<file path="config.mk">
export PLATFORM = ihp-sg13g2
export DESIGN_NAME = pe_traffic_interface_flat
export DESIGN_NICKNAME = d
export VERILOG_FILES = /design/src/rtl/noc_flit_pkg.sv /design/src/rtl/pe_traffic_interface_if.sv /design/src/rtl/noc_credit_counter.sv /design/src/rtl/pe_traffic_interface.sv /design/src/flat_wrapper.sv
export SDC_FILE = /design/constraint.sdc
export NUM_CORES = 1
export LEC_CHECK = 0
export ABC_AREA = 1
export BUFFER_PORTS_ARGS = -buffer_cell sg13g2_buf_4
export CORE_MARGIN = 24
export CORE_UTILIZATION = 44
export DETAILED_ROUTE_END_ITERATION = 12
export GPL_ROUTABILITY_DRIVEN = 0
export PLACE_DENSITY_LB_ADDON = 0.12
export SYNTH_ARGS = -nofsm -noshare
export SYNTH_HDL_FRONTEND = slang
export SYNTH_HIERARCHICAL = 1
export SYNTH_SLANG_ARGS = --single-unit
</file>
<file path="constraint.sdc">
create_clock -name clk -period 1.35 [get_ports clk]
set_input_delay 0.135 -clock clk [delete_from_list [all_inputs] [get_ports clk]]
set_output_delay 0.135 -clock clk [all_outputs]
set_load 0.05 [all_outputs]
</file>
<file path="src/rtl/noc_flit_pkg.sv">
// Shared flit geometry, node-id type and TX state encoding for the PE traffic interface.
// Flit layout is {dest[3:0], payload[15:0]}, where payload is {src_id[3:0], seq[11:0]}.
package noc_flit_pkg;

  localparam int FLIT_W    = 20;
  localparam int PAYLOAD_W = 16;
  localparam int DEST_HI   = 19;
  localparam int DEST_LO   = 16;
  localparam int SEQ_W     = 12;

  typedef logic [3:0] node_id_t;

  typedef enum logic [1:0] {
    ST_IDLE = 2'd0,
    ST_SEND = 2'd1,
    ST_GAP  = 2'd2
  } tx_state_t;

  function automatic logic [FLIT_W-1:0] make_flit(
    input node_id_t         dest,
    input node_id_t         src,
    input logic [SEQ_W-1:0] seq
  );
    return {dest, src, seq};
  endfunction

endpackage

</file>
<file path="src/rtl/pe_traffic_interface_if.sv">
// Local-port link between a processing element and its router.
// The master modport is the PE side: it sees the eject stream and returned credits, and drives the inject stream.
interface pe_traffic_interface_if;
  import noc_flit_pkg::*;

  logic [FLIT_W-1:0] datain;
  logic              in_valid;
  logic              ci;
  logic [FLIT_W-1:0] dataout;
  logic              out_valid;

  modport master (
    input  datain,
    input  in_valid,
    input  ci,
    output dataout,
    output out_valid
  );

  modport slave (
    output datain,
    output in_valid,
    output ci,
    input  dataout,
    input  out_valid
  );

endinterface

</file>
<file path="src/rtl/noc_credit_counter.sv">
// Saturating credit counter. It resets full (MAX) and counts up on inc and down on dec.
// An inc while already full holds the count and raises a sticky overflow error.
module noc_credit_counter #(
  parameter  int MAX   = 4,
  localparam int CNT_W = $clog2(MAX + 1)
) (
  input  logic             clk,
  input  logic             rst,
  input  logic             inc,
  input  logic             dec,
  output logic [CNT_W-1:0] count,
  output logic             nonzero,
  output logic             overflow_err
);

  localparam logic [CNT_W-1:0] MAX_C = CNT_W'(MAX);

  logic [CNT_W-1:0] count_reg, count_next;
  logic             err_reg, err_next;

  always_comb begin
    count_next = count_reg;
    err_next   = err_reg;
    unique case ({inc, dec})
      2'b10: begin
        if (count_reg == MAX_C) begin
          err_next = 1'b1;
        end else begin
          count_next = count_reg + CNT_W'(1);
        end
      end
      2'b01: begin
        if (count_reg != '0) begin
          count_next = count_reg - CNT_W'(1);
        end
      end
      default: ;
    endcase
  end

  always_ff @(posedge clk or negedge rst) begin
    if (!rst) begin
      count_reg <= MAX_C;
      err_reg   <= 1'b0;
    end else begin
      count_reg <= count_next;
      err_reg   <= err_next;
    end
  end

  assign count        = count_reg;
  assign nonzero      = (count_reg != '0);
  assign overflow_err = err_reg;

endmodule

</file>
<file path="src/rtl/pe_traffic_interface.sv">
// PE-side companion of the router's local port. It injects credit-paced bursts of flits
// to one destination, and it captures every ejected flit's payload while counting arrivals.
module pe_traffic_interface
  import noc_flit_pkg::*;
#(
  parameter node_id_t SRC_ID  = 4'd0,
  parameter int       CREDITS = 4,
  parameter int       INJ_GAP = 0
) (
  input  logic                          clk,
  input  logic                          rst,
  pe_traffic_interface_if.master        bus,
  input  logic                          tx_start,
  input  logic [3:0]                    tx_dest,
  input  logic [7:0]                    tx_count,
  output logic                          tx_busy,
  output logic [PAYLOAD_W-1:0]          read,
  output logic [15:0]                   rx_count,
  output logic                          cred_err
);

  localparam int CRED_W = $clog2(CREDITS + 1);
  localparam int GAP_W  = (INJ_GAP > 1) ? $clog2(INJ_GAP) : 1;
  localparam logic [GAP_W-1:0] GAP_LOAD = GAP_W'((INJ_GAP > 0) ? INJ_GAP - 1 : 0);

  tx_state_t         state_reg, state_next;
  node_id_t          dest_reg, dest_next;
  logic [7:0]        remaining_reg, remaining_next;
  logic [SEQ_W-1:0]  seq_reg, seq_next;
  logic [GAP_W-1:0]  gap_reg, gap_next;
  logic [FLIT_W-1:0] dataout_reg, dataout_next;
  logic              out_valid_reg, out_valid_next;
  logic              busy_reg, busy_next;
  logic              inject;
  logic              can_send;

  logic [CRED_W-1:0]    cred_count;
  logic                 cred_nonzero;
  logic [PAYLOAD_W-1:0] read_reg;
  logic [15:0]          rx_count_reg;
  logic [CRED_W+3:0]    unused_sigs;

  noc_credit_counter #(
    .MAX (CREDITS)
  ) u_credit (
    .clk          (clk),
    .rst          (rst),
    .inc          (bus.ci),
    .dec          (inject),
    .count        (cred_count),
    .nonzero      (cred_nonzero),
    .overflow_err (cred_err)
  );

  // A credit returned on this edge can pay for this edge's injection.
  assign can_send = cred_nonzero | bus.ci;

  always_comb begin
    state_next     = state_reg;
    dest_next      = dest_reg;
    remaining_next = remaining_reg;
    seq_next       = seq_reg;
    gap_next       = gap_reg;
    dataout_next   = dataout_reg;
    out_valid_next = 1'b0;
    inject         = 1'b0;
    unique case (state_reg)
      ST_IDLE: begin
        if (tx_start && (tx_count != 8'd0)) begin
          dest_next      = tx_dest;
          remaining_next = tx_count;
          seq_next       = '0;
          state_next     = ST_SEND;
        end
      end
      ST_SEND: begin
        if (can_send) begin
          inject         = 1'b1;
          out_valid_next = 1'b1;
          dataout_next   = make_flit(dest_reg, SRC_ID, seq_reg);
          remaining_next = remaining_reg - 8'd1;
          seq_next       = seq_reg + SEQ_W'(1);
          if (remaining_reg == 8'd1) begin
            state_next = ST_IDLE;
          end else if (INJ_GAP > 0) begin
            state_next = ST_GAP;
            gap_next   = GAP_LOAD;
          end
        end
      end
      ST_GAP: begin
        if (gap_reg == '0) begin
          state_next = ST_SEND;
        end else begin
          gap_next = gap_reg - GAP_W'(1);
        end
      end
      default: state_next = ST_IDLE;
    endcase
    // Busy stays high through the cycle that presents the final flit.
    busy_next = (state_next != ST_IDLE) || inject;
  end

  always_ff @(posedge clk or negedge rst) begin
    if (!rst) begin
      state_reg     <= ST_IDLE;
      dest_reg      <= '0;
      remaining_reg <= '0;
      seq_reg       <= '0;
      gap_reg       <= '0;
      dataout_reg   <= '0;
      out_valid_reg <= 1'b0;
      busy_reg      <= 1'b0;
    end else begin
      state_reg     <= state_next;
      dest_reg      <= dest_next;
      remaining_reg <= remaining_next;
      seq_reg       <= seq_next;
      gap_reg       <= gap_next;
      dataout_reg   <= dataout_next;
      out_valid_reg <= out_valid_next;
      busy_reg      <= busy_next;
    end
  end

  always_ff @(posedge clk or negedge rst) begin
    if (!rst) begin
      read_reg     <= '0;
      rx_count_reg <= '0;
    end else if (bus.in_valid) begin
      read_reg     <= bus.datain[PAYLOAD_W-1:0];
      rx_count_reg <= rx_count_reg + 16'd1;
    end
  end

  // The PE consumes only the payload of ejected flits; the credit level itself is not needed here.
  assign unused_sigs = {bus.datain[DEST_HI:DEST_LO], cred_count};

  assign bus.dataout   = dataout_reg;
  assign bus.out_valid = out_valid_reg;
  assign tx_busy       = busy_reg;
  assign read          = read_reg;
  assign rx_count      = rx_count_reg;

endmodule

</file>
<file path="src/flat_wrapper.sv">
// flat-port wrapper written by rule: the top's interface ports become plain ports
module pe_traffic_interface_flat import noc_flit_pkg::*;
#(
  parameter node_id_t SRC_ID  = 4'd0,
  parameter int       CREDITS = 4,
  parameter int       INJ_GAP = 0
)
  (clk, rst, tx_start, tx_dest, tx_count, tx_busy, read, rx_count, cred_err, bus_datain, bus_in_valid, bus_ci, bus_dataout, bus_out_valid);
  pe_traffic_interface_if bus_i ();
  input  logic clk;
  input  logic rst;
  input  logic tx_start;
  input  logic [3:0] tx_dest;
  input  logic [7:0] tx_count;
  output logic tx_busy;
  output logic [PAYLOAD_W-1:0] read;
  output logic [15:0] rx_count;
  output logic cred_err;
  input wire logic [$bits(bus_i.datain)-1:0] bus_datain;
  input wire logic [$bits(bus_i.in_valid)-1:0] bus_in_valid;
  input wire logic [$bits(bus_i.ci)-1:0] bus_ci;
  output wire logic [$bits(bus_i.dataout)-1:0] bus_dataout;
  output wire logic [$bits(bus_i.out_valid)-1:0] bus_out_valid;
  assign bus_i.datain = bus_datain;
  assign bus_i.in_valid = bus_in_valid;
  assign bus_i.ci = bus_ci;
  assign bus_dataout = bus_i.dataout;
  assign bus_out_valid = bus_i.out_valid;
  pe_traffic_interface #(.SRC_ID(SRC_ID), .CREDITS(CREDITS), .INJ_GAP(INJ_GAP)) u_core (.clk(clk), .rst(rst), .bus(bus_i), .tx_start(tx_start), .tx_dest(tx_dest), .tx_count(tx_count), .tx_busy(tx_busy), .read(read), .rx_count(rx_count), .cred_err(cred_err));
endmodule
</file>
==> results by group, run 1 <==
Status
  • Status: complete, but fails checks
  • Failing checks: fanout limit

Setup path
  • CP arrival: approximately 1.5 ns
  • Crit path required time: approximately 1.6 ns
  • Crit-path max FO: 4
  • Worst setup SP type: flop
  • CP Capture Type: flop
  • Crit Path Class: flop to flop

Global routing
  • GRT Util Overall: 6.119%
  • Total grt overflow: 0
  • Vias in the first global route: 2,984
  • Initial antenna violation count: 0
  • Largest net degree at the start of global routing: 17
  • First-pass GRT wire length: 19.46 mm

Clocking
  • Clock Sinks: slightly below 80
  • CTS Buffer Depth: 2
  • CTS tree: built
  • Worst-Skew Late Latency: between 0.3 and 0.4 ns
  • Clock-pin slew on the worst setup and hold paths: 0.03 ns
  • Inserted Clock Buffers: 17
  • Htree depth: 4
  • Root Driver: buf_4

Power
  • Leakage power: between 300 and 400 nW
  • Max VDD drop: just over 0.009 V
  • Pwr/cell area: 988.5 nW/um2

Placed design
  • I/O Buffers: 83
  • Post-Place Cell Area: around 7700 um2
  • Detailed placer's ending HPWL: 9.210 mm

Layout
  • Diode count: 0
  • Design Area, Final: 8631 um2
  • Final Core Density: 63.68%
  • Area growth from synthesis to layout: 37.29%
  • Final net count: about 540
  • Fraction of layout cells with a size suffix above 1: 25.19%

Logic synthesis
  • Area leader, netlist: dfrbpq_1
  • Post-Syn Instances: approximately 340
  • Sequential share of the synthesized area: between 60% and 70%
  • Post-synthesis simple-gate area fraction: 15.76%
  • Syn Std Cell Area: between 6000 and 7000 um2
  • Top_reg_cell synth: dfrbpq_1
  • XOR/XNOR share of the synthesized area: around 2.8%
  • Yosys warns: 5
  • Yosys top cell area share: between 60% and 70%
  • Netlist cell types: 25
  • Multiplexer share of the synthesized area: 5.195%
  • Largest cells by area after synthesis: dfrbpq_1 62%, mux2_1 5.2%, nor2_1 5.1%, a21oi_1 5.1%, nand2_1 4.0%
  • FF+latch count, synth: slightly below 80
  • Average size of a mapped cell: about 18 um2
  • Compound-Gate Fraction of Synth Area: under 10%
  • Largest family of logic cells by synthesized area: simple AND/OR/NAND/NOR gates

Min path
  • Hold Path Class: input pin to flop

Timing
  • Peak Freq: around 0.78 GHz
  • Slew Limit Fails: 0
  • Final Setup Violations: 0
  • Pins over their fanout limit: 1
  • Fin crit period: 1.289 ns
  • Worst-Margin Slew: around 0.23 ns
  • Final hold vios: 0
  • Final Cycle Share: 95.50%
  • Worst rel slew slack: roughly nine tenths
  • RSZ-0062 raised after global routing: yes
  • Setup Skew: between 0.002 and 0.003 ns

Die
  • IO Pins: between 90 and 100
  • Die area: between 20,000 and 30,000 um2
  • Cell Rows: 30
  • Die Ht: ~170 um
  • Tapcells: 0
  • CORE AREA: approximately 14,000 um2
  • Die width: 167.5 um
  • Effective utilization at floorplan: a little under half

Routing
  • DRC: 0
  • First-pass DRT Iterations: 4
  • Vias per cell: between 5 and 6
  • DR vias: 2,730
  • Drt total wl: 12.06 mm
  • Wire per inst: between 20 and 25 um
  • ANT nets after route: 0
  • 1st-iter DRT viols: 99

Run
  • Max capacitance violation total: 0
[timing repair]
action | 4_1_cts | 5_1_grt
setup buffers | 0 | 6
gates resized for setup | 0 | 13
endpoints found under the hold margin | 23 | 0
hold buffers | 21 | 0
setup endpoints to repair | 0 | 11
[critical path, cell delays in order (launching register included)]
cell and delay [ns]:
dfrbpq_2 0.20, nand2_2 0.07, nor3_2 0.09, nand4_1 0.16, nor3_2 0.16, nand4_1 0.18, nor3_2 0.17, nand2_1 0.08
nand2_1 0.04, nand2_1 0.04
[through the flow]
| step | power, mW | hold slack, ns | worst slack, ns | setup TNS (ns) | std cells |
|---|---|---|---|---|---|
| final | 8.532 | 0.02980 | 0.06080 | 0 | 516 |
| after global routing | 9.007 | 0.03409 | -0.09570 | -0.2226 | 516 |
| after CTS | 8.562 | 0.008257 | 0.01025 | 0 | 510 |
| after detailed placement | 6.890 | 0.2769 | 0.02457 | 0 | 459 |
| after global placement | 6.844 | 0.2760 | 0.07595 | 0 | 459 |
| after floorplan | 5.947 | 0.2320 | -0.08591 | -0.2290 | 347 |
[routing by layer]
layer,vias to the layer above,global-route usage [%],routed length [um]
Metal5,-,0,0
Metal4,0,0,51
Metal3,18,9.755,5408
Metal2,1207,15.32,6600
Metal1,1505,-,-
[where the power goes]
part,internal [mW],switching [mW]
Clock,0.994,0.623
Combinational,0.984,1.49
Sequential,4.14,0.296
Total,6.12,2.41
[cell type report]
type,instances,area (um2)
clock inverter,1,5.443
multi-input combinational,206,2059
tie,4,29.03
fill,678,4922
clock buffer,29,479.0
timing repair buffer,153,1941
inverter,44,241.3
sequential,79,3876
[cells in the mapped netlist (2+ instances only)]
cell,n
xnor2_1,6
o21ai_1,18
a221oi_1,2
a21oi_1,35
buf_1,11
nand2_2,5
nor4_1,4
nand2_1,35
nor2b_1,3
xor2_1,6
mux2_1,18
dfrbpq_1,79
nand3_1,10
nor2_1,44
and2_1,4
nor3_2,4
inv_1,44
a21o_1,2
nand4_1,2
buf_2,2
nand2b_1,6
[cell usage in the layout, fill, tap and decap left out, drive strengths merged, types with 3 or more instances in the layout]
cell / n
nor3: 4
nor2: 45
o21ai: 18
xnor2: 6
mux2: 18
nor4: 4
nand2: 40
a21oi: 35
dfrbpq: 79
inv: 45
buf: 161
and2: 4
nor2b: 3
nand2b: 6
dlygate4sd3: 21
tielo: 4
nand3: 10
xor2: 6
[path summary, 6_finish.rpt]
| check | from | to | slack [ns] | cells after the start |
|---|---|---|---|---|
| min in group asynchronous | rst | u_core/remaining_reg[6]$_DFFE_PN0P_ | 0.38 | 2 |
| max reg2reg | u_core/rx_count[0]$_DFFE_PN0P_ | u_core/rx_count[14]$_DFFE_PN0P_ | 0.06 | 9 |
| max in group asynchronous | rst | u_core/rx_count[1]$_DFFE_PN0P_ | 0.56 | 4 |
| min reg2reg | u_core/u_credit/overflow_err$_DFFE_PN0P_ | u_core/u_credit/overflow_err$_DFFE_PN0P_ | 0.29 | 1 |
| max | u_core/rx_count[0]$_DFFE_PN0P_ | u_core/rx_count[14]$_DFFE_PN0P_ | 0.06 | 9 |
| min | tx_count[6] | u_core/remaining_reg[6]$_DFFE_PN0P_ | 0.03 | 3 |
[cell families after synthesis]
logic type	count (synthesis)
simple gates	119
flops	79
buf+inv	58
compound gates	57
mux	18
xor+xnor	12
other cells	1
Power figures use the tool's default switching activity.
==> run 2: changes to the inputs <==
- CAP_MARGIN: default -> 20
- RECOVER_POWER: default -> 50
==> run 2 against run 1 <==
The flow still finishes with violations (fanout limit). Die area did not move. Non-clock buffer count unchanged. First-iteration DRC count is 18% higher. Wire length is essentially flat. Clock-buffer cell count is the same. Final cell count is the same. Combinational power is essentially flat. Sequential share of layout area increased by 0.076 points. Global-route usage unchanged. Highest routed layer unchanged. Maximum frequency barely moved. Register-to-register slack about the same.
==> results by group, run 2 (same netlist as run 1, synthesis figures left out) <==
Status
  • Status: complete, but fails checks
  • Failing checks: fanout limit

Placed design
  • Setup WS pre-CTS: between 0.02 and 0.025 ns
  • Detailed placer's ending HPWL: around 9.2 mm
  • I/O Buffers: 83

Power
  • Pwr/cell area: between 900 and 1000 nW/um2
  • Overall power: around 8.5 mW
  • Sw Pwr: between 2 and 2.5 mW
  • Clock power frac: approximately a fifth
  • Reg power frac: between 50% and 60%
  • Comb power frac: between 20% and 30%
  • Cell-internal power: around 6.1 mW
  • Switching Share: between 20% and 30%
  • Leakage power: 374.5 nW
  • Max VDD drop: just over 0.009 V

Layout
  • Most frequent cells in the layout: 81 x buf_4, 76 x dfrbpq_1, 56 x buf_1
  • FF/Latch Area: just under 4000 um2
  • Commonest non-fill, non-tap cell in the layout: buf_4
  • Layout fillers: ~700
  • Area growth from synthesis to layout: 37.06%
  • Diode count: 0
  • Final net count: 542
  • Multi-input gate area: just over 2000 um2
  • Fraction of layout cells with a size suffix above 1: between 20% and 30%

Clocking
  • Root Driver: buf_4
  • Inserted Clock Buffers: 17
  • Htree depth: 4
  • CTS Buffer Depth: 2
  • Clock Sinks: between 70 and 80
  • Worst-Skew Late Latency: 0.33 ns
  • CTS tree: built
  • Clock-pin slew on the worst setup and hold paths: 0.03 ns

Run
  • Max capacitance violation total: 0

Timing
  • Worst rel slew slack: about nine tenths
  • Final WS setup: about 0.060 ns
  • Peak Freq: between 0.7 and 0.8 GHz
  • Setup Skew: ~0.0028 ns
  • RSZ-0062 raised after global routing: yes
  • Slew Limit Fails: 0
  • Final Setup Violations: 0
  • Pins over their fanout limit: 1
  • Fin crit period: between 1 and 1.5 ns
  • Final hold vios: 0
  • Worst-Margin Slew: about 0.22 ns
  • Final Cycle Share: a little over nine tenths

Setup path
  • Slowest cell on the critical path: dfrbpq_2
  • Worst setup SP type: flop
  • CP arrival: about 1.5 ns
  • Crit Path Class: flop to flop
  • CP Capture Type: flop
  • Crit path max-delay family: simple AND/OR/NAND/NOR gates
  • Worst Path Buf+Inv: 0
  • Critical Path, Cell by Cell: nand2_2 > nor3_2 > nand4_1 > nor3_2 > nand4_1 > nor3_2 > nand2_1 > nand2_1 > nand2_1
  • Crit path required time: 1.57 ns
  • Crit-path max FO: 4
  • Critical Path Max Stage Delay: 0.20 ns

Global routing
  • First-pass GRT wire length: 19.46 mm
  • Total grt overflow: 0
  • GRT Util Overall: 6.119%
  • Vias in the first global route: just under 3k
  • Initial antenna violation count: 0
  • Largest net degree at the start of global routing: 17

Routing
  • Vias per cell: ~5.3
  • Metal3 wire length: roughly 5.4 mm
  • Metal4 wire length: ~68 um
  • First-pass DRT Iterations: 4
  • Highest Signal Layer: Metal4
  • Wire per inst: 23.39 um
  • DRC: 0
  • Drt total wl: around 12 mm
  • Wire length on Metal2: 6.556 mm
  • 1st-iter DRT viols: 117
  • ANT nets after route: 0
  • DR vias: 2,740

Die
  • Die area: about 28,000 um2
  • Die width: between 150 and 200 um
  • Cell Rows: 30
  • Die Ht: between 150 and 200 um
  • Effective utilization at floorplan: a little under half
  • Tapcells: 0
  • CORE AREA: approximately 14,000 um2
  • IO Pins: 92

Min path
  • Hold Path Class: input pin to flop
-- run 2: power groups by stage --
stage               Combinational [mW]  Sequential (mW)  Clock, mW
floorplan                        0.932             5.02          0
global placement                  2.39             4.45          0
detailed placement                2.42             4.47          0
CTS                               2.47             4.44       1.65
global route                      2.74             4.51       1.76
finish                            2.48             4.44       1.61
-- run 2: through the flow --
stage	TNS [ns]	std cells	hold slack, ns	util [%]	area [um2]
after floorplan	-0.2290	347	0.2320	-	6314
after global placement	0	459	0.2760	56.93	7717
after detailed placement	0	459	0.2769	56.93	7717
after CTS	0	510	0.008257	63.04	8544
after global routing	-0.2226	516	0.03409	63.57	8617
final	0	516	0.03062	63.57	8617
-- run 2: cell type report --
cell class | count | share of cell area, %
clock buffers | 29 | 5.559
clock inverters | 1 | 0.06317
inverters | 44 | 2.801
multi-input cells | 206 | 23.90
flip-flops and latches | 79 | 44.98
tie cells | 4 | 0.3369
repair buffers | 153 | 22.36
-- run 2: worst min-delay path, delay by kind of cell --
kind	cells	cell delay [ns]
compound gates	1	0.07
buf+inv	1	0.06
simple gates	1	0.06
-- run 2: what timing repair did --
item	CTS	global route
endpoints found under the hold margin	23	0
endpoints found under the setup margin	0	11
resized for setup	0	13
hold buffers	21	0
setup buffers	0	6
-- run 2: final timing paths --
kind / startpoint / to / slack (ns) / depth (start not counted)
max: u_core/rx_count[0]$_DFFE_PN0P_ / u_core/rx_count[14]$_DFFE_PN0P_ / 0.06 / 9
min: tx_count[6] / u_core/remaining_reg[6]$_DFFE_PN0P_ / 0.03 / 3
max reg2reg: u_core/rx_count[0]$_DFFE_PN0P_ / u_core/rx_count[14]$_DFFE_PN0P_ / 0.06 / 9
min reg2reg: u_core/u_credit/overflow_err$_DFFE_PN0P_ / u_core/u_credit/overflow_err$_DFFE_PN0P_ / 0.29 / 1
max in group asynchronous: rst / u_core/read[1]$_DFFE_PN0P_ / 0.40 / 4
min in group asynchronous: rst / u_core/remaining_reg[6]$_DFFE_PN0P_ / 0.46 / 2
-- run 2: routing by layer --
| metal | GRT usage, % | vias up |
|---|---|---|
| Metal1 | - | 1506 |
| Metal2 | 15.32 | 1216 |
| Metal3 | 9.755 | 18 |
| Metal4 | 0 | 0 |
| Metal5 | 0 | - |
==> run 3: changes to the inputs <==
- clock period: 1.35 -> 1.4 ns (I/O delays scaled with it)
==> run 3 against run 2 <==
The flow still finishes with violations (fanout limit). Design area fell by 0.48%. Combinational power shrank 5%. Critical path depth did not move. Flip-flop and latch count stayed put. Largest cell class unchanged. Highest routed layer unchanged.
==> results by group, run 3 (same netlist as run 1, synthesis figures left out) <==
Status
  • Status: complete, but fails checks
  • Failing checks: fanout limit

Global routing
  • GRT Util Overall: roughly 6.1%
  • Total grt overflow: 0
  • First-pass GRT wire length: between 15 and 20 mm
  • Initial antenna violation count: 0
  • Largest net degree at the start of global routing: 17
  • Vias in the first global route: ~2.9k

Setup path
  • Worst setup SP type: flop
  • Crit-path max FO: 4
  • CP arrival: 1.56 ns
  • Crit Path Class: flop to flop
  • Worst reg-to-reg setup slack: approximately 0.053 ns
  • Crit path required time: 1.61 ns
  • CP Capture Type: flop

Die
  • Effective utilization at floorplan: 46.39%
  • Die width: about 170 um
  • Die area: 28,070 um2
  • Die Ht: between 150 and 200 um
  • Tapcells: 0
  • CORE AREA: approximately 14,000 um2
  • IO Pins: just over 90
  • Cell Rows: 30

Layout
  • Area growth from synthesis to layout: 36.39%
  • Layout Cells excl Fill: just over 500
  • Commonest non-fill, non-tap cell in the layout: dfrbpq_1
  • Final net count: about 540
  • Diode count: 0
  • Design Area, Final: 8575 um2
  • Fraction of layout cells with a size suffix above 1: 22.61%
  • Layout fillers: 700
  • Most frequent cells in the layout: 76 x dfrbpq_1, 74 x buf_4, 56 x buf_1

Power
  • Reg power frac: between 50 and 60%
  • Max VDD drop: around 0.014 V
  • Clock power frac: 19.3%
  • Pwr/cell area: between 900 and 1000 nW/um2
  • Sw Pwr: around 2.3 mW
  • Leakage power: ~370 nW
  • Overall power: around 8.2 mW
  • Switching Share: 28.40%
  • Cell-internal power: between 5 and 6 mW
  • Comb power frac: between 20 and 30%

Clocking
  • Inserted Clock Buffers: 17
  • Clock Sinks: 79
  • Htree depth: 4
  • Root Driver: buf_4
  • Worst-Skew Late Latency: ~0.33 ns
  • CTS Buffer Depth: 2
  • CTS tree: built
  • Clock-pin slew on the worst setup and hold paths: 0.04 ns

Placed design
  • I/O Buffers: slightly above 80
  • Post-Place Cells: between 400 and 500
  • Post-Place Cell Area: around 7700 um2
  • Detailed placer's ending HPWL: 9.256 mm
  • Setup WS pre-CTS: -0.001112 ns

Timing
  • Final Cycle Share: 96.24%
  • Fin crit period: 1.347 ns
  • Final hold vios: 0
  • Setup Skew: between 0.004 and 0.005 ns
  • Slew Limit Fails: 0
  • Final Setup Violations: 0
  • Pins over their fanout limit: 1
  • Worst rel slew slack: 90.83%
  • Peak Freq: around 0.74 GHz
  • Final WS setup: around 0.053 ns
  • Worst-Margin Slew: 0.2298 ns

Routing
  • DR vias: 2,771
  • Vias per cell: approximately 5.4
  • 1st-iter DRT viols: around 120
  • Wire per inst: 24.46 um
  • First-pass DRT Iterations: 4
  • ANT nets after route: 0
  • Drt total wl: 12.55 mm
  • DRC: 0

Run
  • Max capacitance violation total: 0

Min path
  • Hold Path Class: input pin to flop
run 3: changes by cell type in the layout (fill, tap and decap cells not counted), sizes merged:
cell and change:
dlygate4sd2 +5, buf -8
run 3: timing repair:
action	4_1_cts	5_1_grt
endpoints found under the hold margin	17	4
setup buffers	0	5
gates resized for setup	0	12
hold buffers	17	4
endpoints found under the setup margin	0	19
run 3: final timing paths:
check,start,end,depth (start not counted)
max in group asynchronous,rst,u_core/bus.dataout[5]$_DFFE_PN0P_,3
min reg2reg,u_core/rx_count[15]$_DFFE_PN0P_,u_core/rx_count[15]$_DFFE_PN0P_,1
min,tx_count[0],u_core/remaining_reg[0]$_DFFE_PN0P_,3
max reg2reg,u_core/rx_count[0]$_DFFE_PN0P_,u_core/rx_count[14]$_DFFE_PN0P_,9
max,u_core/rx_count[0]$_DFFE_PN0P_,u_core/rx_count[14]$_DFFE_PN0P_,9
min in group asynchronous,rst,u_core/remaining_reg[6]$_DFFE_PN0P_,1
run 3: cell type report:
class                      instances  area, um2  area share, %
clock buffer                      31      493.5          5.755
clock inverter                     1      5.443        0.06348
timing repair buffer             148       1874          21.86
multi-input combinational        206       2056          23.97
inverter                          44      241.3          2.814
sequential                        79       3876          45.20
tie                                4      29.03         0.3386
run 3: worst max-delay path, stage by stage, from the launching register on:
cell and delay [ns]:
dfrbpq_2 0.21, nand2_2 0.06, nor3_2 0.08, nand4_1 0.17, nor3_2 0.15, nand4_1 0.22, nor3_2 0.17, nand2_1 0.08
nand2_1 0.05, nand2_1 0.04
run 3: stage by stage:
stage / hold WS (ns) / util (%) / TNS [ns]
floorplan: 0.2370 / - / -0.07897
global placement: 0.2761 / 56.65 / 0
detailed placement: 0.2771 / 56.65 / -0.001112
CTS: 0.001380 / 62.38 / 0
global route: 0.02176 / 63.27 / -0.1582
finish: 0.03046 / 63.27 / 0
run 3: power groups by stage:
stage / clock, mW / sequential, mW / combinational, mW
global placement: 0 / 4.30 / 2.28
global route: 1.72 / 4.34 / 2.59
CTS: 1.62 / 4.28 / 2.37
finish: 1.59 / 4.28 / 2.36
floorplan: 0 / 4.84 / 0.899
detailed placement: 0 / 4.31 / 2.32
run 3: routing by layer:
metal | up-vias | global-route usage (%) | routed length, um
Metal2 | 1244 | 15.39 | 6994
Metal5 | - | 0 | 0
Metal1 | 1495 | - | -
Metal4 | 0 | 0 | 74
Metal3 | 32 | 9.706 | 5479
